File: src/rtl/vdec_crc_check_gen.sv
// Parametrised CRC checker: folds BPC frame bits per clock through an LFSR and
// reports match when the final remainder is zero.
module vdec_crc_check_gen #(
  parameter int unsigned      CRC_W   = 16,
  parameter logic [CRC_W-1:0] POLY    = 16'h1021,
  parameter logic [CRC_W-1:0] INIT    = '0,
  parameter int unsigned      MAX_LEN = 37,
  parameter int unsigned      LEN_W   = 6,
  parameter int unsigned      BPC     = 1
) (
  input  logic               clk,
  input  logic               rst_n,
  input  logic               start,
  input  logic               abort,
  input  logic [MAX_LEN-1:0] check_bits,
  input  logic [LEN_W-1:0]   check_len,
  output logic               busy,
  output logic               done,
  output logic               crc_match,
  output logic               len_err,
  output logic [CRC_W-1:0]   crc_rem
);

  typedef enum logic [1:0] {S_IDLE, S_SHIFT, S_FIN} state_t;

  state_t             r_state;
  state_t             w_state_next;
  logic [MAX_LEN-1:0] r_cache;
  logic [CRC_W-1:0]   r_crc;
  logic [LEN_W-1:0]   r_rem_cnt;
  logic               r_done;
  logic               r_crc_match;
  logic               r_len_err;
  logic [CRC_W-1:0]   r_crc_rem;

  logic               w_len_ok;
  logic [LEN_W-1:0]   w_n;
  logic [CRC_W-1:0]   w_crc_next;
  logic [MAX_LEN-1:0] w_cache_next;
  logic [LEN_W-1:0]   w_rem_next;

  assign w_len_ok = (check_len != '0) && (check_len <= LEN_W'(MAX_LEN));

  // Fold up to BPC bits; the final short group only consumes what is left.
  always_comb begin
    w_n        = (r_rem_cnt < LEN_W'(BPC)) ? r_rem_cnt : LEN_W'(BPC);
    w_crc_next = r_crc;
    for (int unsigned i = 0; i < BPC; i++) begin
      if (LEN_W'(i) < w_n) begin
        w_crc_next = {w_crc_next[CRC_W-2:0], 1'b0}
                   ^ ((r_cache[i] ^ w_crc_next[CRC_W-1]) ? POLY : '0);
      end
    end
    w_cache_next = r_cache >> w_n;
    w_rem_next   = r_rem_cnt - w_n;
  end

  always_ff @(posedge clk or negedge rst_n) begin
    if (!rst_n) begin
      r_state <= S_IDLE;
    end else begin
      r_state <= w_state_next;
    end
  end

  always_comb begin
    w_state_next = r_state;
    if (abort) begin
      w_state_next = S_IDLE;
    end else if (start) begin
      w_state_next = w_len_ok ? S_SHIFT : S_FIN;
    end else begin
      case (r_state)
        S_SHIFT: if (w_rem_next == '0) w_state_next = S_FIN;
        S_FIN:   w_state_next = S_IDLE;
        default: w_state_next = r_state;
      endcase
    end
  end

  // Results are registered on the edge entering FIN so they coincide with done.
  always_ff @(posedge clk or negedge rst_n) begin
    if (!rst_n) begin
      r_cache     <= '0;
      r_crc       <= '0;
      r_rem_cnt   <= '0;
      r_done      <= 1'b0;
      r_crc_match <= 1'b0;
      r_len_err   <= 1'b0;
      r_crc_rem   <= '0;
    end else begin
      r_done <= 1'b0;
      if (abort) begin
        r_crc_match <= 1'b0;
        r_len_err   <= 1'b0;
      end else if (start) begin
        r_cache     <= check_bits;
        r_crc       <= INIT;
        r_rem_cnt   <= check_len;
        r_crc_match <= 1'b0;
        r_len_err   <= ~w_len_ok;
        if (!w_len_ok) begin
          r_done    <= 1'b1;
          r_crc_rem <= '0;
        end
      end else if (r_state == S_SHIFT) begin
        r_cache   <= w_cache_next;
        r_crc     <= w_crc_next;
        r_rem_cnt <= w_rem_next;
        if (w_rem_next == '0) begin
          r_done      <= 1'b1;
          r_crc_match <= (w_crc_next == '0);
          r_crc_rem   <= w_crc_next;
        end
      end
    end
  end

  assign busy      = (r_state != S_IDLE);
  assign done      = r_done;
  assign crc_match = r_crc_match;
  assign len_err   = r_len_err;
  assign crc_rem   = r_crc_rem;

endmodule

File: config.mk
export PLATFORM = ihp-sg13g2
export DESIGN_NAME = vdec_crc_check_gen
export DESIGN_NICKNAME = d
export VERILOG_FILES = /design/src/rtl/vdec_crc_check_gen.sv
export SDC_FILE = /design/constraint.sdc
export NUM_CORES = 1
export LEC_CHECK = 0
export ABC_AREA = 1
export BUFFER_PORTS_ARGS = -buffer_cell sg13g2_buf_1
export CORE_MARGIN = 20
export CORE_UTILIZATION = 52
export DETAILED_ROUTE_END_ITERATION = 10
export GPL_TIMING_DRIVEN = 0
export HOLD_SLACK_MARGIN = 0.15
export PLACE_DENSITY = 0.8
export SLEW_MARGIN = 5
export SYNTH_ARGS = -nofsm -noshare
export SYNTH_HDL_FRONTEND = slang
export SYNTH_SLANG_ARGS = --single-unit
File: constraint.sdc
create_clock -name clk -period 1.2 [get_ports clk]
set_clock_uncertainty 0.05 [all_clocks]
set_input_delay 0.18 -clock clk [delete_from_list [all_inputs] [get_ports clk]]
set_output_delay 0.18 -clock clk [all_outputs]
set_load 0.01 [all_outputs]
; ---- Yosys cells after proc, flatten, opt, wreduce, memory -nomap -nowiden
; Index checks and enable logic that the tools add are counted.
[word_totals]
out_inout_bits = 20
reg_bits = 80
in_bits = 47
elab_cells = 65
[op_classes]
n_reduce_logical = 15
n_addsub = 1
n_lt_le_gt_ge = 3
shifts = 1
n_bitwise = 4
n_mux = 29
eq_ne = 4
[op_table]
columns = cell, count
row1 = two-way mux 16 bit, 7
row2 = two-way mux 37 bit, 2
row3 = >> shifter 37 x 6 -> 37 bit, 1
row4 = two-way mux 6 bit, 3
row5 = logical NOT 16 bit, 1
row6 = XOR 16 x 13 -> 16 bit, 1
row7 = two-way mux 13 bit, 1
row8 = two-way mux 1 bit, 11
row9 = two-way mux 2 bit, 4
row10 = nonzero test 2 bit, 4
row11 = less-or-equal comparator 6 bit (second input constant), 1
row12 = logical NOT 6 bit, 1
row13 = < comparator 1 x 6 -> 1 bit (first input constant), 1
row14 = < comparator 6 x 1 -> 1 bit (second input constant), 1
row15 = AND reduction 2 bit, 3
row16 = nonzero test 3 bit, 2
row17 = nonzero test 6 bit, 1
row18 = subtractor 6 bit, 1
row19 = inequality test 4 bit (second input constant), 1
row20 = case mux 2 bit (2 select lines), 1
row21 = AND reduction 4 bit, 1
row22 = nonzero test 4 bit, 1
row23 = equality test 2 x 1 -> 1 bit (second input constant), 1
row24 = equality test 2 bit (second input constant), 1
row25 = 4 further kinds, 5

; ---- Longest topological paths before layout
; Gate-level depths: netlist of run 1.
[logic_depth]
word_depth = 9
ltp_mapped = 14
depth_no_buf = 12

; ---- Worst setup path after synthesis of run 1
; Ideal clock, no wire load.
[synth_timing]
kind = reg-to-reg
startpoint = register r_rem_cnt[2]
endpoint = register r_crc_rem[10] (netlist: crc_rem[10])
setup_ns = 0.119
n_path_buf = 2
t_required_ns = 1.031
path_slack_ns = 0.024
synth_period_minus_slack_ns = 1.176
arrival_ns = 1.007
path_stages_with_launch = 11
cell_sequence = dfrbpq_1 > nor2_2 > nand2_2 > nor2_2 > o21ai_1 > nor2_2 > nor2b_2 > buf_8 > buf_16 > nand4_1 > nand2_1
[synth_via]
elab_chain_len = 7
elab_cells_between_ends = 11
cone_classes = add/sub (1) / order compare (2) / mux (5) / reduce/logical (3)
[synth_rtl]
columns = element, line_no
row1 = start: declaration, 30  ; logic [LEN_W-1:0] r_rem_cnt;
row2 = start signal: assignment, 99  ; r_rem_cnt <= check_len;
row3 = start signal: assignment, 109  ; r_rem_cnt <= w_rem_next;
row4 = branches (longest 7 deep; another with < comparator 6 x 1 -> 1 bit), -
row5 = end signal: assignment, 113  ; r_crc_rem <= w_crc_next;
row6 = end: declaration, 34  ; logic [CRC_W-1:0] r_crc_rem;
; Several ways; the timed one is not identified. The select of a mux whose other input is x is not followed.
; A chain may end at the register's enable or synchronous reset.

; ---- Worst setup path after layout of run 1
[layout_timing]
startpoint = register r_rem_cnt[4]
endpoint = register r_crc_rem[14] (netlist: crc_rem[14])
; Same word-level chain as after synthesis.

==> results.toml, run 1 <==
[drt]
drc = 0
drt_pass1_iterations = 5
drt_iter0_markers = 477
drtAntennaViolNets = 0
via_per_inst = 6.62
finalWirelength_um = 23200
dr_wl_metal3_um = 8370
vias = 5121
routedWlPerCell_um = 30.0
wl_metal2_um = 11900
routed-wl-metal4_um = 2930

[synth]
syn_area_mm2 = 0.00787
synth_seq_cells = 80
avgSynthCellArea_um2 = 15.1
synth_cell_types = 26
synthTopCellsByArea = "dfrbpq_1 50%, nand2_1 12%, o21ai_1 7.2%"
synthCells = 522
synth-seq-area-share_pct = 49.8
ys.warnings.count = 1
syn_nets = 569
netlist.top_cell.by_area = "dfrbpq_1"
synth_top_area_share_pct = 49.8

[setup_path]
crit_type = "reg2reg"
reg2reg_setup_slack_ns = -0.29
cp_data_required_time_ns = 1.37
reg2reg_depth = 14
r2r-start = "r_rem_cnt[4]$_DFFE_PN0P_"
critPathSlowestCell = "dfrbpq_2"
critical_path.most_common_cell = "nand2_2"
critPathMaxStageDelay_ns = 0.20
r2r-end = "crc_rem[14]$_DFFE_PN0P_"
crit_fanout = 8
crit_arrival_ns = 1.66
crit_chain = "nor2_2 > nand2_2 > nor2_2 > o21ai_1 > nor2_2 > buf_1 > nand2_2 > nand2_2 > nand2_2 > buf_8 > buf_16 > buf_16 > nand2_2 > nand2_2"
crit_path_end_kind = "flip-flop"
cp-start-kind = "flip-flop"

[sta]
drv_slew = 0
slew_headroom_pct = 89.5
timing.final.ws_setup_ns = -0.291
fin_crit_sh_pct = 124
tns_ns = -11.52
tightest_slew_ns = 0.264
final-hold-violation-count = 0
drv_fanout = 1
setup_violations = 66
post-route-min-period_ns = 1.49
fin_hold_ws_ns = 0.178
rsz0062_at_grt = "yes"
max_clock_freq_ghz = 0.671

[cts]
cts_htree_levels = 4
clockBufferDepth = 2
cts_buffers = 17
cts.sinks = 80
cts_root_buf = "buf_4"
cts.clk_slew.worst_paths_ns = 0.03
cts_tree = "built"
clk_latency_ns = 0.34

[pwr]
peakVddDrop_uv = 11600
power.leakage_nw = 291
power.density_mw_per_mm2 = 622

[final_layout]
area_growth_pct = 51.3
multiInputGateArea_mm2 = 0.00348
final_cell_mix = "147 x buf_1, 82 x nand2_2, 72 x dfrbpq_1"
post-route-util_pct = 83.0
drive_gt1_share_pct = 27.4
nets = 823
final_common_cell = "buf_1"
antennaDiodeCount = 0
finalInstanceArea_mm2 = 0.0119
seqCellArea_mm2 = 0.00393
fin_cells = 774
n_fill_cell = 467

[floorplan]
start_util_pct = 54.8
core_mm2 = 0.0143
fp.dieArea_mm2 = 0.0266
die_y_um = 163
tapCellCount = 0
ios = 67
rows = 31
die_w_um = 163

[placement]
dpl_cell_area_mm2 = 0.00869
numPortBuffers = 65
dp.cells = 635
dp_hpwl_um = 12900
place.gp.congestion = 0.526

[outcome]
status = "complete, but fails checks"
violations = "max-fanout violations, negative setup slack"

[global_route]
grt_pass1_vias = 4781
overflow = 0
grt_usage_pct = 11.0
grt_max_degree = 17
antenna_found_initial = 0
grt_pass1_wl_um = 32900

[hold_path]
whs_path_depth = 5
holdPathEnd = "crc_rem[1]$_DFFE_PN0P_"
hp-start = "start"
hp-class = "in2reg"

[job]
max_cap_violations = 0
==> synth_stat cells (all sizes together) <==
| cell | number |
|---|---|
| nand2b | 2 |
| a21oi | 9 |
| nor3 | 2 |
| nand2 | 140 |
| buf | 36 |
| nand3 | 35 |
| a21o | 3 |
| inv | 46 |
| nor2 | 17 |
| o21ai | 62 |
| nand4 | 18 |
| xnor2 | 3 |
| nor2b | 34 |
| dfrbpq | 80 |
| a22oi | 34 |
| mux2 | 1 |
==> registers in the layout, summed over array words and instances, names as in the netlist <==
signal,cells
r_crc,16
done,1
crc_rem,16
r_state,2
r_rem_cnt,6
len_err,1
r_cache,37
crc_match,1
==> how the worst max path moves through the flow <==
stage,from,to,slack (ns),cells past startpoint
final,r_rem_cnt[4]$_DFFE_PN0P_,crc_rem[14]$_DFFE_PN0P_,-0.29,14
after global routing,r_rem_cnt[1]$_DFFE_PN0P_,crc_rem[10]$_DFFE_PN0P_,-0.40,13
after CTS,r_rem_cnt[5]$_DFFE_PN0P_,crc_rem[10]$_DFFE_PN0P_,-0.18,11
after detailed placement,abort,crc_rem[15]$_DFFE_PN0P_,-0.89,16
after global placement,rst_n,crc_rem[2]$_DFFE_PN0P_,-1.20,1
after floorplan,r_rem_cnt[2]$_DFFE_PN0P_,crc_rem[10]$_DFFE_PN0P_,0.02,10
==> power breakdown <==
part / switching (mW) / total (mW) / internal (mW)
combinational: 0.725 / 1.55 / 0.824
sequential: 0.138 / 4.14 / 4.00
clock: 0.704 / 1.71 / 1.01
total: 1.57 / 7.40 / 5.83
==> timing repair <==
item | CTS | global route
pin swaps | 34 | 36
resized for setup | 145 | 96
endpoints found under the hold margin | 51 | 0
cloned | 0 | 0
setup endpoints to repair | 76 | 76
hold buffers | 55 | 0
setup buffers | 54 | 30
==> cell families (layout without fill, tap and decap cells) <==
logic type                after synthesis  in the layout  share of synthesized area [%]
AOI/OAI and AO/OA                     108            108                           13.4
and+or+nand+nor                       248            248                           26.2
xor gates and xnor gates                3              3                          0.554
DFF                                    80             80                           49.8
buffers and inverters                  82            334                           9.76
muxes                                   1              1                          0.231
==> per-layer routing <==
metal,share of wire [%],global-route usage [%],vias to the layer above
Metal1,-,-,2324
Metal3,36,14.3,417
Metal4,13,1.54,2
Metal5,0.0086,0,-
Metal2,51,30.3,2378
==> cell type report <==
cell class                      instances  area share [%]
Sequential cell                        80            33.1
Multi-Input combinational cell        360            29.2
Timing Repair Buffer                  238            25.5
Buffer                                 33            6.40
Clock buffer                           17            3.29
Inverter                               46            2.53
==> per-stage QoR <==
stage                     setup slack (ns)  total power [mW]
final                               -0.291              7.40
after global routing                -0.399              7.64
after CTS                           -0.179              7.09
after detailed placement            -0.891              5.01
after global placement               -1.20              4.93
after floorplan                     0.0243              4.72
==> critical path, delay by kind of cell (launching register included) <==
kind / cells / cell delay, ns
compound gates: 1 / 0.12
buf+inv: 4 / 0.35
flops: 1 / 0.20
simple gates: 9 / 0.65
Note: power is estimated with default switching activity, not from simulation.
==> run 2, diff against run 1 <==
--- a/config.mk
+++ b/config.mk
@@ -7,12 +7,15 @@
 export LEC_CHECK = 0
 export ABC_AREA = 1
 export BUFFER_PORTS_ARGS = -buffer_cell sg13g2_buf_1
+export CELL_PAD_IN_SITES_DETAIL_PLACEMENT = 0
+export CELL_PAD_IN_SITES_GLOBAL_PLACEMENT = 1
 export CORE_MARGIN = 20
-export CORE_UTILIZATION = 52
+export CORE_UTILIZATION = 42
+export CTS_BUF_LIST = sg13g2_buf_8
 export DETAILED_ROUTE_END_ITERATION = 10
 export GPL_TIMING_DRIVEN = 0
 export HOLD_SLACK_MARGIN = 0.15
-export PLACE_DENSITY = 0.8
+export PLACE_DENSITY = 0.82
 export SLEW_MARGIN = 5
 export SYNTH_ARGS = -nofsm -noshare
 export SYNTH_HDL_FRONTEND = slang
==> results.toml, run 2 (synthesis gave the netlist of run 1 again) <==
[drt]
wl_metal2_um = 10100
finalWirelength_um = 19300
drt_iter0_markers = 269
drt_pass1_iterations = 4
routedWlPerCell_um = 25.9
routed-wl-metal4_um = 1080
via_per_inst = 5.98
dr_wl_metal3_um = 8050
drc = 0
drtAntennaViolNets = 0
vias = 4458

[final_layout]
largest_reg_flops = 37
regMostFlops = "r_cache"
final_cell_mix = "146 x buf_1, 74 x nand2_1, 72 x dfrbpq_1"
area_growth_pct = 46.7
final_common_cell = "buf_1"
antennaDiodeCount = 0
drive_gt1_share_pct = 24.5
nets = 795
finalInstanceArea_mm2 = 0.0115

[setup_path]
crit_chain = "nor2_2 > buf_1 > inv_2 > nor2_2 > buf_1 > buf_8 > buf_16 > nand2_1 > nand2_2 > nand3_1 > nor2_1 > nor2b_2 > nand2_1 > nand2_1"
critPathMaxStageDelay_ns = 0.19
crit_path_end_kind = "flip-flop"
critical_path.most_common_cell = "nand2_1"
reg2reg_setup_slack_ns = -0.26
critPathSlowestCell = "dfrbpq_2"
crit_fanout = 8
crit_arrival_ns = 1.52
crit_type = "reg2reg"
cp-start-kind = "flip-flop"
cp_data_required_time_ns = 1.26

[global_route]
grt_usage_pct = 8.38
overflow = 0
grt_max_degree = 17
grt_pass1_wl_um = 29900
grt_pass1_vias = 4521
antenna_found_initial = 0

[cts]
cts_root_buf = "buf_8"
clockBufferDepth = 2
cts_htree_levels = 4
cts_buffers = 17
cts_tree = "built"
cts.sinks = 80
clk_latency_ns = 0.23
cts.clk_slew.worst_paths_ns = 0.03

[floorplan]
core_mm2 = 0.0180
ios = 67
rows = 35
die_y_um = 177
die_w_um = 177
tapCellCount = 0
fp.dieArea_mm2 = 0.0313
start_util_pct = 43.6

[sta]
drv_fanout = 1
slew_headroom_pct = 89.5
rsz0062_at_grt = "yes"
timing.final.ws_setup_ns = -0.256
post-route-min-period_ns = 1.46
fin_crit_sh_pct = 121
final-hold-violation-count = 0
setup_violations = 63
drv_slew = 0
tightest_slew_ns = 0.263
tns_ns = -11.35
max_clock_freq_ghz = 0.687
fin_hold_ws_ns = 0.165

[pwr]
peakVddDrop_uv = 9730
power.leakage_nw = 510
p_total_mw = 7.33
power.density_mw_per_mm2 = 635

[placement]
dp_hpwl_um = 13200
dpl_cell_area_mm2 = 0.00869
place_ws_ns = -0.931
place.gp.congestion = 0.520
numPortBuffers = 65

[hold_path]
hp-class = "in2reg"

[outcome]
violations = "max-fanout violations, negative setup slack"
status = "complete, but fails checks"

[job]
max_cap_violations = 0
[run 2: cell types whose count changed in the layout (fill, tap and decap cells not counted), moves of 2 or more]
cell and change:
inv_8 +2, nand2_1 +16, inv_1 +3, buf_16 +3, buf_8 -2, nor2_2 -3
dlygate4sd3_1 -18, nand2_2 -16, buf_2 -8, inv_2 -4, nor2_1 +3
[run 2: per-layer routing]
metal | GRT usage [%] | vias up | part of all wire, %
Metal1 | - | 2258 | -
Metal2 | 22.1 | 2063 | 53
Metal3 | 12.3 | 135 | 42
Metal4 | 0.380 | 2 | 5.6
Metal5 | 0 | - | 0.19
[run 2: where the power goes]
part	switching, mW	internal [mW]	total, mW
registers	0.122	4.01	4.13
logic	0.644	0.799	1.44
clock network	0.724	1.03	1.76
[run 2: final timing paths]
path | from | end | cells after the start
setup / recovery | r_rem_cnt[0]$_DFFE_PN0P_ | crc_match$_DFFE_PN0P_ | 14
hold / removal | check_bits[18] | r_cache[18]$_DFFE_PN0P_ | 3
setup reg to reg | r_rem_cnt[0]$_DFFE_PN0P_ | crc_match$_DFFE_PN0P_ | 14
hold reg to reg | crc_rem[0]$_DFFE_PN0P_ | crc_rem[0]$_DFFE_PN0P_ | 2
max in group asynchronous | rst_n | crc_rem[3]$_DFFE_PN0P_ | 4
min in group asynchronous | rst_n | crc_rem[4]$_DFFE_PN0P_ | 2
[run 2: stage by stage]
stage	instances	utilization, %
global route	746	64.0
CTS	745	61.4
finish	746	64.0
floorplan	522	-
global placement	587	46.2
detailed placement	635	48.2
[run 2: critical path, delay by kind of cell, from the launching register on]
family | cells | cell delay, ns
and+or+nand+nor | 9 | 0.73
DFF | 1 | 0.19
buffers and inverters | 5 | 0.38
[run 2: what timing repair did]
action	CTS	global route
resized for setup	146	68
pin swaps	48	47
endpoints found under the hold margin	36	0
hold buffers	36	0
setup buffers	65	14
cloned	0	0
setup endpoints to repair	76	72
[run 2: final cells by class]
| cell class | instances | area (um^2) |
|---|---|---|
| timing repair buffer | 211 | 2770 |
| inverter | 46 | 314 |
| sequential | 80 | 3930 |
| clock buffer | 17 | 401 |
| multi-input combinational | 360 | 3420 |
| buffer | 32 | 700 |
| fill | 916 | 6500 |
==> run 3, diff against run 2 <==
--- a/config.mk
+++ b/config.mk
@@ -16,6 +16,7 @@
 export GPL_TIMING_DRIVEN = 0
 export HOLD_SLACK_MARGIN = 0.15
 export PLACE_DENSITY = 0.82
+export REMOVE_ABC_BUFFERS = 1
 export SLEW_MARGIN = 5
 export SYNTH_ARGS = -nofsm -noshare
 export SYNTH_HDL_FRONTEND = slang
==> results.toml, run 3 (synthesis gave the netlist of run 1 again) <==
[placement]
dp_hpwl_um = 12600
numPortBuffers = 66
place.gp.congestion = 0.495

[sta]
max_clock_freq_ghz = 0.750
final-hold-violation-count = 0
rsz0062_at_grt = "yes"
drv_fanout = 1
fin_crit_sh_pct = 111
fin_hold_ws_ns = 0.169
timing.final.ws_setup_ns = -0.134
drv_slew = 0
post-route-min-period_ns = 1.33
tightest_slew_ns = 0.236
setup_violations = 57
slew_headroom_pct = 90.6

[job]
max_cap_violations = 0

[setup_path]
crit_fanout = 8
cp_data_required_time_ns = 1.23
startpoint = "r_rem_cnt[1]$_DFFE_PN0P_"
crit_path_end_kind = "flip-flop"
r2r-start = "r_rem_cnt[1]$_DFFE_PN0P_"
cp-start-kind = "flip-flop"
crit_chain = "nor2_2 > nand3_1 > buf_8 > buf_16 > a21oi_2 > buf_8 > buf_16 > buf_16 > nand2_2 > o21ai_1"
critical_path.most_common_cell = "buf_16"
crit_type = "reg2reg"
crit_arrival_ns = 1.36
critPathMaxStageDelay_ns = 0.18
critPathSlowestCell = "dfrbpq_2"

[cts]
cts_htree_levels = 4
cts_tree = "built"
cts_buffers = 17
cts.clk_slew.worst_paths_ns = 0.03
clk_latency_ns = 0.23
cts.sinks = 80
cts_root_buf = "buf_8"
clockBufferDepth = 2

[final_layout]
final_common_cell = "buf_1"
regMostFlops = "r_cache"
nets = 766
antennaDiodeCount = 0
final_cell_mix = "130 x buf_1, 78 x nand2_1, 74 x dfrbpq_1"
area_growth_pct = 36.7
largest_reg_flops = 37
drive_gt1_share_pct = 21.9

[floorplan]
fp.dieArea_mm2 = 0.0313
rows = 35
die_y_um = 177
tapCellCount = 0
ios = 67
die_w_um = 177
start_util_pct = 43.6
core_mm2 = 0.0180

[global_route]
grt_usage_pct = 7.81
grt_max_degree = 17
antenna_found_initial = 0
overflow = 0
grt_pass1_vias = 4460
grt_pass1_wl_um = 28200

[drt]
drt_iter0_markers = 182
routedWlPerCell_um = 24.5
drt_pass1_iterations = 4
finalWirelength_um = 17600
vias = 4139
drtAntennaViolNets = 0
drc = 0
via_per_inst = 5.77

[pwr]
internal_power_mw = 5.69
clockPowerShare_pct = 24.1
p_total_mw = 7.06
peakVddDrop_uv = 8030
switching_power_mw = 1.37
power.density_mw_per_mm2 = 657
pwr-share-seq_pct = 58.4
p_sw_share_pct = 19.5
pwr-share-comb_pct = 17.5
power.leakage_nw = 537

[outcome]
status = "complete, but fails checks"
violations = "max-fanout violations, negative setup slack"

[hold_path]
hp-class = "in2reg"
hp-start = "check_bits[5]"
[run 3: changes by cell type in the layout (fill, tap and decap cells not counted), moves of 4 or more]
cell and delta:
buf_1 -16, buf_16 -11, buf_8 -8, inv_1 +7, nand2_1 +4, nand2_2 -4
[run 3: metrics by stage]
| stage | setup TNS (ns) | setup WS (ns) | cells | util, % | area [um^2] |
|---|---|---|---|---|---|
| 2_1_floorplan | -110.21 | -2.45 | 486 | - | 7360 |
| 3_3_place_gp | -322.58 | -4.08 | 552 | 43.5 | 7840 |
| 3_5_place_dp | -73.35 | -1.27 | 622 | 46.3 | 8350 |
| 4_1_cts | -2.92 | -0.0829 | 713 | 58.1 | 10500 |
| 5_1_grt | -7.67 | -0.209 | 717 | 59.6 | 10800 |
| 6_report | -3.97 | -0.134 | 717 | 59.6 | 10800 |
[run 3: cell type report]
cell class                      instances  area [um^2]
Clock buffer                           17          401
Timing Repair Buffer                  214         2740
Fill cell                             970         7280
Multi-Input combinational cell        360         3410
Inverter                               46          272
Sequential cell                        80         3930
[run 3: metal layers]
metal	up-vias	wire (um)	GRT usage, %
Metal4	0	356	0.131
Metal5	-	0	0
Metal1	2189	-	-
Metal3	78	7410	12.0
Metal2	1872	9820	20.0
[run 3: power by group through the flow]
stage                     clock (mW)  sequential [mW]  combinational [mW]
after global placement             0             4.14               0.741
after CTS                       1.74             4.11                1.16
after global routing            1.83             4.14                1.35
final                           1.71             4.12                1.24
after floorplan                    0             4.11               0.527
after detailed placement           0             4.13               0.805
[run 3: path summary, 6_finish.rpt]
check	to	slack [ns]	cells past startpoint
setup reg to reg	r_cache[12]$_DFFE_PN0P_	-0.13	10
min in group asynchronous	r_crc[13]$_DFFE_PN0P_	0.40	3
hold / removal	r_cache[5]$_DFFE_PN0P_	0.17	3
setup / recovery	r_cache[12]$_DFFE_PN0P_	-0.13	10
hold reg to reg	crc_rem[2]$_DFFE_PN0P_	0.23	2
max in group asynchronous	crc_match$_DFFE_PN0P_	0.28	4
[run 3: worst max-delay path, delay by kind of cell (launching register included)]
kind | cells | cell delay, ns
DFF | 1 | 0.18
AOI/OAI and AO/OA | 2 | 0.20
and+or+nand+nor | 3 | 0.26
buffers and inverters | 5 | 0.49
[run 3: repair_timing]
action / in CTS / in global routing
setup endpoints to repair: 80 / 68
resized for setup: 149 / 37
pin swaps: 25 / 10
cloned: 0 / 0
hold endpoints to repair: 38 / 0
setup buffers: 40 / 7
hold buffers: 38 / 0
